[src/rtl/lab1_imul_pkg.sv]
// Shared definitions for the variable-latency multiplier: FSM state encoding
// and helpers that locate the request message fields for a given operand width.
package lab1_imul_pkg;

  typedef enum logic [1:0] {
    IDLE = 2'd0,
    CALC = 2'd1,
    DONE = 2'd2
  } state_e;

  // Request message layout: {signed_mode, a, b}
  function automatic int msg_mode_idx(input int nbits);
    return 2 * nbits;
  endfunction

  function automatic int msg_a_msb(input int nbits);
    return 2 * nbits - 1;
  endfunction

  function automatic int msg_a_lsb(input int nbits);
    return nbits;
  endfunction

  function automatic int msg_b_msb(input int nbits);
    return nbits - 1;
  endfunction

endpackage

[src/rtl/lab1_imul_tz_count.sv]
// Trailing-zero count of the remaining multiplier bits, saturating at MAX_SKIP
// so one CALC cycle never shifts further than the skip limit.
module lab1_imul_tz_count
  import lab1_imul_pkg::*;
#(
  parameter int NBITS    = 32,
  parameter int MAX_SKIP = 8,
  parameter int KW       = $clog2(MAX_SKIP + 1)
) (
  input  logic [NBITS-1:0] b_i,
  output logic [KW-1:0]    k_o
);

  logic found_s;

  // First set bit among the low MAX_SKIP bits wins; none set means a full skip.
  always_comb begin
    k_o     = KW'(MAX_SKIP);
    found_s = 1'b0;
    for (int i = 0; i < MAX_SKIP; i++) begin
      if (!found_s && b_i[i]) begin
        k_o     = KW'(i);
        found_s = 1'b1;
      end else begin
        found_s = found_s;
      end
    end
  end

endmodule

[src/rtl/vc_SimpleAdder.sv]
// Plain modular adder shared by the accumulate and final-negate steps.
module vc_SimpleAdder #(
  parameter int nbits = 32
) (
  input  logic [nbits-1:0] in0,
  input  logic [nbits-1:0] in1,
  output logic [nbits-1:0] out
);

  assign out = in0 + in1;

endmodule

[src/rtl/lab1_imul_int_mul_var_param.sv]
// Variable-latency shift-add multiplier: one partial product or one zero-run
// skip per CALC cycle, full 2*NBITS product, signed or unsigned per request.
module lab1_imul_int_mul_var_param
  import lab1_imul_pkg::*;
#(
  parameter int NBITS    = 32,
  parameter int MAX_SKIP = 8
) (
  input  logic             clk,
  input  logic             reset,
  input  logic             istream_val,
  output logic             istream_rdy,
  input  logic [2*NBITS:0] istream_msg,
  output logic             ostream_val,
  input  logic             ostream_rdy,
  output logic [2*NBITS-1:0] ostream_msg
);

  localparam int W        = 2 * NBITS;
  localparam int KW       = $clog2(MAX_SKIP + 1);
  localparam int MODE_IDX = msg_mode_idx(NBITS);
  localparam int A_MSB    = msg_a_msb(NBITS);
  localparam int A_LSB    = msg_a_lsb(NBITS);
  localparam int B_MSB    = msg_b_msb(NBITS);

  state_e           state_q, state_d;
  logic [W-1:0]     acc_q, acc_d;
  logic [W-1:0]     a_q, a_d;
  logic [NBITS-1:0] b_q, b_d;
  logic             neg_q, neg_d;

  logic             mode_s;
  logic [NBITS-1:0] a_in_s, b_in_s, a_mag_s, b_mag_s;
  logic [W-1:0]     add_in0_s, add_in1_s, sum_s;
  logic [KW-1:0]    k_s;

  assign mode_s = istream_msg[MODE_IDX];
  assign a_in_s = istream_msg[A_MSB:A_LSB];
  assign b_in_s = istream_msg[B_MSB:0];

  // -2^(NBITS-1) negates to itself, which is already the correct unsigned magnitude.
  assign a_mag_s = (mode_s && a_in_s[NBITS-1]) ? (~a_in_s + NBITS'(1)) : a_in_s;
  assign b_mag_s = (mode_s && b_in_s[NBITS-1]) ? (~b_in_s + NBITS'(1)) : b_in_s;

  lab1_imul_tz_count #(.NBITS(NBITS), .MAX_SKIP(MAX_SKIP), .KW(KW)) u_tz (
    .b_i (b_q),
    .k_o (k_s)
  );

  vc_SimpleAdder #(.nbits(W)) u_add (
    .in0 (add_in0_s),
    .in1 (add_in1_s),
    .out (sum_s)
  );

  assign istream_rdy = reset && (state_q == IDLE);
  assign ostream_val = reset && (state_q == DONE);
  assign ostream_msg = acc_q;

  // Next-state and datapath control; the adder either accumulates a_q or forms ~acc+1.
  always_comb begin
    state_d   = state_q;
    acc_d     = acc_q;
    a_d       = a_q;
    b_d       = b_q;
    neg_d     = neg_q;
    add_in0_s = acc_q;
    add_in1_s = a_q;
    case (state_q)
      IDLE: begin
        if (istream_val) begin
          a_d     = W'(a_mag_s);
          b_d     = b_mag_s;
          neg_d   = mode_s & (a_in_s[NBITS-1] ^ b_in_s[NBITS-1]);
          acc_d   = {W{1'b0}};
          state_d = CALC;
        end else begin
          state_d = IDLE;
        end
      end
      CALC: begin
        if (b_q == {NBITS{1'b0}}) begin
          add_in0_s = neg_q ? ~acc_q : acc_q;
          add_in1_s = neg_q ? W'(1) : {W{1'b0}};
          acc_d     = sum_s;
          state_d   = DONE;
        end else if (b_q[0]) begin
          acc_d = sum_s;
          a_d   = a_q << 1;
          b_d   = b_q >> 1;
        end else begin
          a_d = a_q << k_s;
          b_d = b_q >> k_s;
        end
      end
      DONE: begin
        if (ostream_rdy) begin
          state_d = IDLE;
        end else begin
          state_d = DONE;
        end
      end
      default: begin
        state_d = IDLE;
      end
    endcase
  end

  // State and datapath registers with synchronous active-low reset.
  always_ff @(posedge clk) begin
    if (!reset) begin
      state_q <= IDLE;
      acc_q   <= {W{1'b0}};
      a_q     <= {W{1'b0}};
      b_q     <= {NBITS{1'b0}};
      neg_q   <= 1'b0;
    end else begin
      state_q <= state_d;
      acc_q   <= acc_d;
      a_q     <= a_d;
      b_q     <= b_d;
      neg_q   <= neg_d;
    end
  end

endmodule

[config.mk]
export PLATFORM = ihp-sg13g2
export DESIGN_NAME = lab1_imul_int_mul_var_param
export DESIGN_NICKNAME = d
export VERILOG_FILES = /design/src/rtl/lab1_imul_pkg.sv /design/src/rtl/lab1_imul_tz_count.sv /design/src/rtl/vc_SimpleAdder.sv /design/src/rtl/lab1_imul_int_mul_var_param.sv
export SDC_FILE = /design/constraint.sdc
export NUM_CORES = 1
export LEC_CHECK = 0
export ABC_CLOCK_PERIOD_IN_PS = 3200
export BUFFER_PORTS_ARGS = -buffer_cell sg13g2_buf_2
export CAP_MARGIN = 20
export CORE_ASPECT_RATIO = 2
export CORE_MARGIN = 22
export CORE_UTILIZATION = 58
export CTS_BUF_LIST = sg13g2_buf_4 sg13g2_buf_8
export DETAILED_ROUTE_END_ITERATION = 6
export HOLD_SLACK_MARGIN = 0.03
export PLACE_DENSITY = 0.8
export REMOVE_ABC_BUFFERS = 1
export SLEW_MARGIN = 0
export SYNTH_ARGS = -nofsm -noshare
export SYNTH_HDL_FRONTEND = slang
export SYNTH_HIERARCHICAL = 1
export SYNTH_SLANG_ARGS = --single-unit
[constraint.sdc]
create_clock -name clk -period 3.2 [get_ports clk]
set_input_delay 0.64 -clock clk [delete_from_list [all_inputs] [get_ports clk]]
set_output_delay 0.64 -clock clk [all_outputs]
set_load 0.02 [all_outputs]
==> results.yml, run 1 <==
cts:
  cts_buffer_depth: 3
  cts.sinks: 163
  cts_max_level: 5
  cts_buffers: 49
  insertion_delay_ns: 0.34
  root_buffer: "buf_8"
  cts.reportedPaths.clkPinSlew_ns: 0.03
  cts_tree: "built"
logic_synthesis:
  synth_commonest_cells: "222 x a21oi_1, 199 x buf_1, 187 x o21ai_1"
  post-synth-top-count-cell: "a21oi_1"
  seq_area_frac_synth: 0.225
  ys_ff_latch: 163
  yosys_warnings: 5
  synth_area_per_cell_um2: 13.8
  syn-instance-count: 2566
  netlist.area_leader.share: 0.225
  synthesis.area_um2: 35500
  synthDistinctLibCells: 41
  synthFlopType: "dfrbpq_1"
  synth_top_area_cell: "dfrbpq_1"
  synth_area_leaders: "dfrbpq_1 22%, mux4_1 8.5%, mux2_1 7.5%"
critical_path:
  cp_max_fo: 5
  cp.arrival_ns: 4.00
  critPathKind: "reg -> reg"
  rr_startpoint: "b_q[15]"
  cpPeakStageDelay_ns: 0.22
  r2r_end: "ostream_msg[61]"
  worstRegToRegCells: 29
  cp_slowest_cell: "xor2_1"
  rrSetupSlack_ns: -0.59
  worstSetupEndpointType: "register"
  critPathLaunchType: "register"
  cp.required_ns: 3.41
global_route:
  grt_pass1_vias: 19995
  overflow: 0
  grt_max_degree: 17
  antenna_found_initial: 0
  grt_first_pass_wirelength_um: 139000
  track_usage: 0.138
sta:
  max_freq_ghz: 0.264
  drv_slew: 0
  rsz0062_at_grt: "yes"
  slew_headroom: 0.693
  finalCritPeriodShare: 1.18
  final-setup-viol-count: 37
  layout_setup_ws_ns: -0.590
  whs_ns: 0.334
  finalCriticalPeriod_ns: 3.79
  hold_violations: 0
  worst_pin_slew_ns: 0.770
  fin_skew_ns: 0.0234
  drv_fanout: 1
detailed_routing:
  wl_um: 91400
  drt_iter0_markers: 2184
  vias: 22448
  via_per_inst: 6.92
  firstDrtPassIters: 5
  drc: 0
  wl_per_cell_um: 28.2
  antenna_left: 0
layout:
  nets: 3312
  finalNonFillerCells: 3244
  diodes: 0
  multi_input_area_um2: 23400
  stdcell_area_um2: 41100
  fillers: 3011
  syn_to_final_growth_pct: 15.6
  final-seq-area_um2: 7990
  layout-drive-gt1-share: 0.107
floorplan:
  n_tap_cell: 0
  start_util: 0.585
  ios: 135
  die_area_um2: 86300
  coreArea_um2: 60800
  row_count: 92
  die_w_um: 219
  die_y_um: 394
placement:
  place.gp.congestion: 0.611
  portBuffers: 134
  dp_cells: 3138
  place_area_um2: 39100
  dp_slack_ns: -0.690
  dp_hpwl_um: 73600
power:
  peakVddDrop_v: 0.00403
  power.leakage_nw: 1470
  powerDensity_nw_per_um2: 195
worst_hold_path:
  whs_path_depth: 2
  hp-class: "reg -> reg"
  min_to: "a_q[63]"
  min_from: "a_q[63]"
outcome:
  violations: "fanout limit, setup timing"
  outcome: "complete, but fails checks"
run:
  cap_violations: 0
[critical path: cells and delay by family (launching register included)]
kind            cells  cell delay (ns)
compound gates     10             1.11
xor+xnor            1             0.22
simple gates       10             1.27
flops               1             0.18
buf+inv             8             0.85
[layout by cell type (no fill, tap or decap), drive strengths merged, types with 147 or more instances in the layout]
cell type	instances
buf	871
nand2	159
mux2	147
tiehi	163
nor2	147
o21ai	187
dfrbpq	163
a22oi	157
a21oi	225
[power by group]
part | switching (mW) | internal (mW) | total (mW)
Clock | 0.682 | 1.12 | 1.81
Sequential | 0.115 | 2.94 | 3.05
Combinational | 1.59 | 1.57 | 3.16
Total | 2.39 | 5.63 | 8.02
[per-stage QoR]
step / total power [mW] / TNS, ns / util
after floorplan: 6.04 / -363.26 / -
after global placement: 6.03 / -8.31 / 0.644
after detailed placement: 6.12 / -10.97 / 0.644
after CTS: 7.93 / -6.72 / 0.667
after global routing: 8.31 / -19.69 / 0.676
final: 8.02 / -9.38 / 0.676
[worst max path at each step]
stage | startpoint | end | slack [ns] | cells past startpoint
finish | b_q[15] | ostream_msg[61] | -0.59 | 29
global route | b_q[15] | ostream_msg[58] | -0.85 | 29
CTS | b_q[10] | ostream_msg[57] | -0.48 | 28
detailed placement | b_q[15] | ostream_msg[57] | -0.69 | 27
global placement | b_q[15] | ostream_msg[61] | -0.57 | 27
floorplan | state_q[1] | ostream_msg[45] | -3.20 | 21
[registers in the layout, summed over array words and instances (netlist names)]
name	flops
ostream_msg	64
a_q	64
neg_q	1
state_q	2
b_q	32
[metal layers]
metal	track usage	wire, um	part of all wire	vias to the layer above
Metal1	-	-	-	10429
Metal2	0.385	45300	0.50	10084
Metal3	0.162	31400	0.34	1909
Metal4	0.0330	14500	0.16	26
Metal5	0	207	0.0023	-
[cells by family (layout without fill, tap and decap cells)]
kind of cell / Yosys count / in the layout / share of synthesized area
AOI/OAI and AO/OA: 688 / 688 / 0.199
xor gates and xnor gates: 229 / 229 / 0.0936
buffers and inverters: 489 / 1005 / 0.123
DFF: 163 / 163 / 0.225
muxes: 226 / 226 / 0.160
other: 1 / 163 / 0.000204
and+or+nand+nor: 770 / 770 / 0.199
[what timing repair did]
item,in CTS,in global routing
pin swaps,35,93
setup endpoints to repair,38,43
resized for setup,20,66
setup buffers,24,37
hold buffers,0,0
[final cells by class]
class | count | share of cell area
clock inverter | 3 | 0.000398
inverter | 131 | 0.0175
multi-input combinational | 1913 | 0.569
tie | 163 | 0.0288
clock buffer | 49 | 0.0281
sequential | 163 | 0.195
timing repair buffer | 822 | 0.161
Power figures use the tool's default switching activity.
==> run 2: changes to the inputs <==
--- a/config.mk
+++ b/config.mk
@@ -5,6 +5,7 @@
 export SDC_FILE = /design/constraint.sdc
 export NUM_CORES = 1
 export LEC_CHECK = 0
+export ABC_AREA = 1
 export ABC_CLOCK_PERIOD_IN_PS = 3200
 export BUFFER_PORTS_ARGS = -buffer_cell sg13g2_buf_2
 export CAP_MARGIN = 20
@@ -12,9 +13,10 @@
 export CORE_MARGIN = 22
 export CORE_UTILIZATION = 58
 export CTS_BUF_LIST = sg13g2_buf_4 sg13g2_buf_8
+export CTS_CLUSTER_SIZE = 6
 export DETAILED_ROUTE_END_ITERATION = 6
 export HOLD_SLACK_MARGIN = 0.03
-export PLACE_DENSITY = 0.8
+export PLACE_DENSITY = 0.81
 export REMOVE_ABC_BUFFERS = 1
 export SLEW_MARGIN = 0
 export SYNTH_ARGS = -nofsm -noshare
==> run 2 against run 1 <==
Compared with the run above:
- the flow still finishes with violations (fanout limit, setup timing)
- first-iteration DRC count is 0.41% higher
- maximum frequency down 11%
- final cell count rose by 8.3%
- utilization grew 4.3 points
- register-to-register slack lost 0.48 ns
- largest power group unchanged
==> results.yml, run 2 <==
floorplan:
  ios: 135
  row_count: 85
  die_area_um2: 75900
  die_y_um: 368
  coreArea_um2: 52000
  die_w_um: 206
  start_util: 0.586
  n_tap_cell: 0
detailed_routing:
  via_per_inst: 6.49
  firstDrtPassIters: 5
  wl_metal4_um: 17800
  metal3_length_um: 29300
  wl_per_cell_um: 25.9
  drc: 0
  antenna_left: 0
  drt_iter0_markers: 2193
  metal2Wirelength_um: 43700
  vias: 22809
  wl_um: 91000
sta:
  drv_slew: 0
  rsz0062_at_grt: "yes"
  final-setup-viol-count: 47
  finalCritPeriodShare: 1.33
  drv_fanout: 1
  hold_violations: 0
  finalCriticalPeriod_ns: 4.27
  worst_pin_slew_ns: 0.554
  slew_headroom: 0.779
  fin_skew_ns: 0.0213
  max_freq_ghz: 0.234
  whs_ns: 0.332
  tns_ns: -31.83
  layout_setup_ws_ns: -1.07
outcome:
  violations: "fanout limit, setup timing"
  outcome: "complete, but fails checks"
run:
  cap_violations: 0
critical_path:
  cpPeakStageDelay_ns: 0.19
  critPathTopFamily: "simple AND/OR/NAND/NOR gates"
  critPathKind: "reg -> reg"
  cp.required_ns: 3.40
  worst_path_most_repeated_cell: "nand2_2"
  cp.arrival_ns: 4.47
  worstSetupEndpointType: "register"
  cp_max_fo: 4
  cp_slowest_cell: "dfrbpq_2"
  critPathLaunchType: "register"
  cp.buffers_inverters: 7
cts:
  cts_buffer_depth: 3
  insertion_delay_ns: 0.34
  root_buffer: "buf_8"
  cts.reportedPaths.clkPinSlew_ns: 0.03
  cts_tree: "built"
  cts_max_level: 5
  cts_buffers: 49
  cts.sinks: 163
logic_synthesis:
  synth_commonest_cells: "439 x nand2_1, 358 x o21ai_1, 350 x nor2_1"
  synthDistinctLibCells: 35
  post-synth-top-count-cell: "nand2_1"
  ys_ff_latch: 163
  synth_area_per_cell_um2: 11.1
  seq_area_frac_synth: 0.262
  synthesis.area_um2: 30500
  synth_area_leaders: "dfrbpq_1 26%, o21ai_1 11%, nand2_1 10%"
  synthFlopType: "dfrbpq_1"
  syn-instance-count: 2750
  yosys_warnings: 5
  netlist.area_leader.share: 0.262
  synth_top_area_cell: "dfrbpq_1"
placement:
  place.gp.congestion: 0.618
  portBuffers: 134
  dp_hpwl_um: 69800
global_route:
  overflow: 0
  grt_max_degree: 17
  grt_first_pass_wirelength_um: 141000
  antenna_found_initial: 0
  track_usage: 0.158
  grt_pass1_vias: 20813
layout:
  nets: 3582
  final_common_cell: "buf_1"
  diodes: 0
  syn_to_final_growth_pct: 22.6
  mostFrequentLayoutCells: "587 x buf_1, 418 x nand2_1, 358 x o21ai_1"
  layout-drive-gt1-share: 0.102
  fillers: 2704
  final_util: 0.719
worst_hold_path:
  hp-class: "reg -> reg"
power:
  p_total_mw: 8.65
  power.switching_mw: 3.32
  power.leakage_nw: 1100
  clkPwrFrac: 0.210
  p_comb_frac: 0.431
  powerDensity_nw_per_um2: 232
  p_seq_frac: 0.359
  swShare: 0.383
  peakVddDrop_v: 0.0187
  internal-power_mw: 5.34
-- run 2: cell type report --
| cell class | instances | area [um2] | share of cell area |
|---|---|---|---|
| clock buffers | 49 | 1160 | 0.0309 |
| clock inverters | 3 | 16.3 | 0.000437 |
| inverters | 284 | 1560 | 0.0419 |
| multi-input cells | 2102 | 19600 | 0.525 |
| flip-flops and latches | 163 | 7990 | 0.214 |
| tie cells | 163 | 1180 | 0.0317 |
| repair buffers | 750 | 5840 | 0.156 |
-- run 2: tightest hold or removal path, cell delays in order, from the launching register on --
cell      delay, ns
dfrbpq_1       0.19
a22oi_1        0.08
nor2_1         0.03
-- run 2: routing by layer --
metal | GRT usage | share of wire
Metal2 | 0.428 | 0.48
Metal3 | 0.176 | 0.32
Metal4 | 0.0613 | 0.20
Metal5 | 0 | 0.0023
-- run 2: final timing paths --
| check | start | endpoint | slack, ns | depth (start not counted) |
|---|---|---|---|---|
| min | ostream_msg[40] | ostream_msg[40] | 0.33 | 2 |
| max | b_q[16] | ostream_msg[61] | -1.07 | 54 |
| min reg2reg | ostream_msg[40] | ostream_msg[40] | 0.33 | 2 |
| max reg2reg | b_q[16] | ostream_msg[61] | -1.07 | 54 |
-- run 2: timing repair --
item / CTS / global route
setup endpoints to repair: 40 / 53
resized for setup: 39 / 23
hold buffers: 0 / 0
setup buffers: 181 / 15
gates cloned: 0 / 0
pin swaps: 15 / 19
-- run 2: power by group through the flow --
| stage | combinational (mW) | sequential, mW | clock (mW) |
|---|---|---|---|
| final | 3.73 | 3.11 | 1.82 |
| after floorplan | 2.46 | 3.13 | 0 |
| after detailed placement | 3.51 | 3.12 | 0 |
| after global routing | 4.02 | 3.12 | 1.91 |
| after global placement | 3.43 | 3.11 | 0 |
| after CTS | 3.55 | 3.10 | 1.79 |
-- run 2: kinds of logic (layout without fill, tap and decap cells) --
family	Yosys count	count (layout)	share of synthesized area
buffers and inverters	484	1086	0.0992
AO/OA/AOI/OAI	743	743	0.242
AND/OR/NAND/NOR	1219	1219	0.328
flip-flops	163	163	0.262
multiplexers	7	7	0.00417
other	1	163	0.000238
XOR/XNOR	133	133	0.0634
-- run 2: stage by stage --
step / cell area [um2] / setup slack (ns) / instances
2_1_floorplan: 30200 / -3.20 / 2712
3_3_place_gp: 35200 / -0.726 / 3369
3_5_place_dp: 35200 / -0.860 / 3369
4_1_cts: 37800 / -0.712 / 3594
5_1_grt: 37300 / -1.36 / 3514
6_report: 37300 / -1.07 / 3514
==> run 3: changes to the inputs <==
--- a/config.mk
+++ b/config.mk
@@ -8,15 +8,14 @@
 export ABC_AREA = 1
 export ABC_CLOCK_PERIOD_IN_PS = 3200
 export BUFFER_PORTS_ARGS = -buffer_cell sg13g2_buf_2
-export CAP_MARGIN = 20
 export CORE_ASPECT_RATIO = 2
 export CORE_MARGIN = 22
-export CORE_UTILIZATION = 58
-export CTS_BUF_LIST = sg13g2_buf_4 sg13g2_buf_8
+export CORE_UTILIZATION = 57
+export CTS_BUF_LIST = sg13g2_buf_8 sg13g2_buf_16
 export CTS_CLUSTER_SIZE = 6
 export DETAILED_ROUTE_END_ITERATION = 6
 export HOLD_SLACK_MARGIN = 0.03
-export PLACE_DENSITY = 0.81
+export PLACE_DENSITY = 0.79
 export REMOVE_ABC_BUFFERS = 1
 export SLEW_MARGIN = 0
 export SYNTH_ARGS = -nofsm -noshare
==> run 3 against run 2 <==
Compared with the run above:
- the run still ends with fanout limit, setup timing unresolved
- wire length down 0.34%
- sequential share of layout area down 0.64 points
- setup slack worse by 0.046 ns
- worst hold slack worse by 0.00051 ns
- count of clock-buffer cells in the layout unchanged
- clock power up 69%
- register-to-register slack worse by 0.05 ns
- sequential power about the same
- via count about the same
- die area up 1.5%
- combinational power up 1%
==> results.yml, run 3 (same netlist as run 2, synthesis figures left out) <==
cts:
  cts_max_level: 5
  cts.sinks: 163
  cts.reportedPaths.clkPinSlew_ns: 0.02
  cts_buffers: 49
  root_buffer: "buf_16"
  insertion_delay_ns: 0.30
  cts_tree: "built"
  cts_buffer_depth: 3
placement:
  place.gp.congestion: 0.617
  dp_hpwl_um: 70100
  dp_slack_ns: -0.932
  portBuffers: 134
global_route:
  grtUsagemetal3: 0.175
  grt_first_pass_wirelength_um: 140000
  top_usage_layer: "Metal2"
  overflow: 0
  use_metal4: 0.0549
  grtUsagemetal2: 0.434
  track_usage: 0.158
  antenna_found_initial: 0
  grt_pass1_vias: 20525
  grt_max_degree: 17
layout:
  nets: 3591
  mostFrequentLayoutCells: "593 x buf_1, 416 x nand2_1, 358 x o21ai_1"
  syn_to_final_growth_pct: 26.3
  layout-drive-gt1-share: 0.102
  final_common_cell: "buf_1"
  fillers: 2726
  final-seq-area_um2: 7990
  multi_input_area_um2: 19600
  diodes: 0
power:
  power.switching_mw: 3.49
  p_comb_frac: 0.379
  peakVddDrop_v: 0.0225
  power.leakage_nw: 1120
  swShare: 0.350
  p_seq_frac: 0.312
  powerDensity_nw_per_um2: 259
  internal-power_mw: 6.48
  clkPwrFrac: 0.309
floorplan:
  n_tap_cell: 0
  ios: 135
  row_count: 86
  die_w_um: 207
  die_y_um: 371
  start_util: 0.574
  die_area_um2: 77000
  coreArea_um2: 53100
sta:
  final-setup-viol-count: 45
  tns_ns: -28.61
  rsz0062_at_grt: "yes"
  worst_pin_slew_ns: 0.687
  whs_ns: 0.331
  drv_slew: 0
  finalCritPeriodShare: 1.35
  fin_skew_ns: 0.0143
  max_freq_ghz: 0.232
  finalCriticalPeriod_ns: 4.32
  drv_fanout: 1
  hold_violations: 0
  layout_setup_ws_ns: -1.12
  slew_headroom: 0.726
critical_path:
  cp_slowest_cell: "dfrbpq_1"
  cp.arrival_ns: 4.49
  worstSetupEndpointType: "register"
  critPathKind: "reg -> reg"
  worstRegToRegCells: 52
  cpPeakStageDelay_ns: 0.19
  cp.required_ns: 3.37
  worst_path_most_repeated_cell: "nand2_2"
  rrSetupSlack_ns: -1.12
  cp_max_fo: 7
  critPathLaunchType: "register"
worst_hold_path:
  hp-class: "reg -> reg"
  whs_path_depth: 2
detailed_routing:
  vias: 22799
  wl_per_cell_um: 25.7
  drt_iter0_markers: 2306
  firstDrtPassIters: 5
  via_per_inst: 6.47
  drc: 0
  wl_um: 90700
  antenna_left: 0
run:
  cap_violations: 0
outcome:
  outcome: "complete, but fails checks"
  violations: "fanout limit, setup timing"
==> run 3: cell types whose count changed in the layout (fill, tap and decap cells not counted), moves of 3 or more <==
cell / change
buf_1: +6
buf_16: +48
buf_4: +3
buf_8: -48
==> run 3: worst paths after layout <==
path,from,end
min,ostream_msg[44],ostream_msg[44]
max reg2reg,b_q[0],ostream_msg[57]
min reg2reg,ostream_msg[44],ostream_msg[44]
max,b_q[0],ostream_msg[57]
==> run 3: layout make-up <==
cell class / instances / area share
repair buffers: 759 / 0.154
flip-flops and latches: 163 / 0.208
clock inverters: 3 / 0.000424
clock buffers: 49 / 0.0577
multi-input cells: 2102 / 0.510
inverters: 284 / 0.0405
tie cells: 163 / 0.0307
==> run 3: per-layer routing <==
metal	up-vias	routed length (um)
Metal3	2082	29000
Metal5	-	143
Metal2	10037	44100
Metal1	10641	-
Metal4	39	17400
==> run 3: power groups by stage <==
stage	Clock (mW)	Combinational [mW]	Sequential, mW
finish	3.08	3.78	3.11
CTS	3.08	3.64	3.10
detailed placement	0	3.58	3.12
floorplan	0	2.46	3.13
global placement	0	3.50	3.11
global route	3.18	4.10	3.12
==> run 3: through the flow <==
step / cells / util / power, mW / cell area, um2
after floorplan: 2712 / - / 5.59 / 30200
after global placement: 3384 / 0.667 / 6.62 / 35400
after detailed placement: 3384 / 0.667 / 6.70 / 35400
after CTS: 3574 / 0.730 / 9.83 / 38700
after global routing: 3523 / 0.726 / 10.4 / 38500
final: 3523 / 0.726 / 9.97 / 38500
==> run 3: timing repair <==
action                     in CTS  in global routing
resized for setup              34                 23
pin swaps                      19                 21
setup buffers                 170                 26
gates cloned                    0                  0
hold buffers                    0                  0
setup endpoints to repair      43                 53
==> run 3: worst max-delay path, delay by kind of cell (launching register included) <==
| family | cells | cell delay (ns) |
|---|---|---|
| simple gates | 42 | 2.88 |
| xor+xnor | 3 | 0.42 |
| compound gates | 1 | 0.09 |
| buf+inv | 6 | 0.58 |
| flops | 1 | 0.19 |
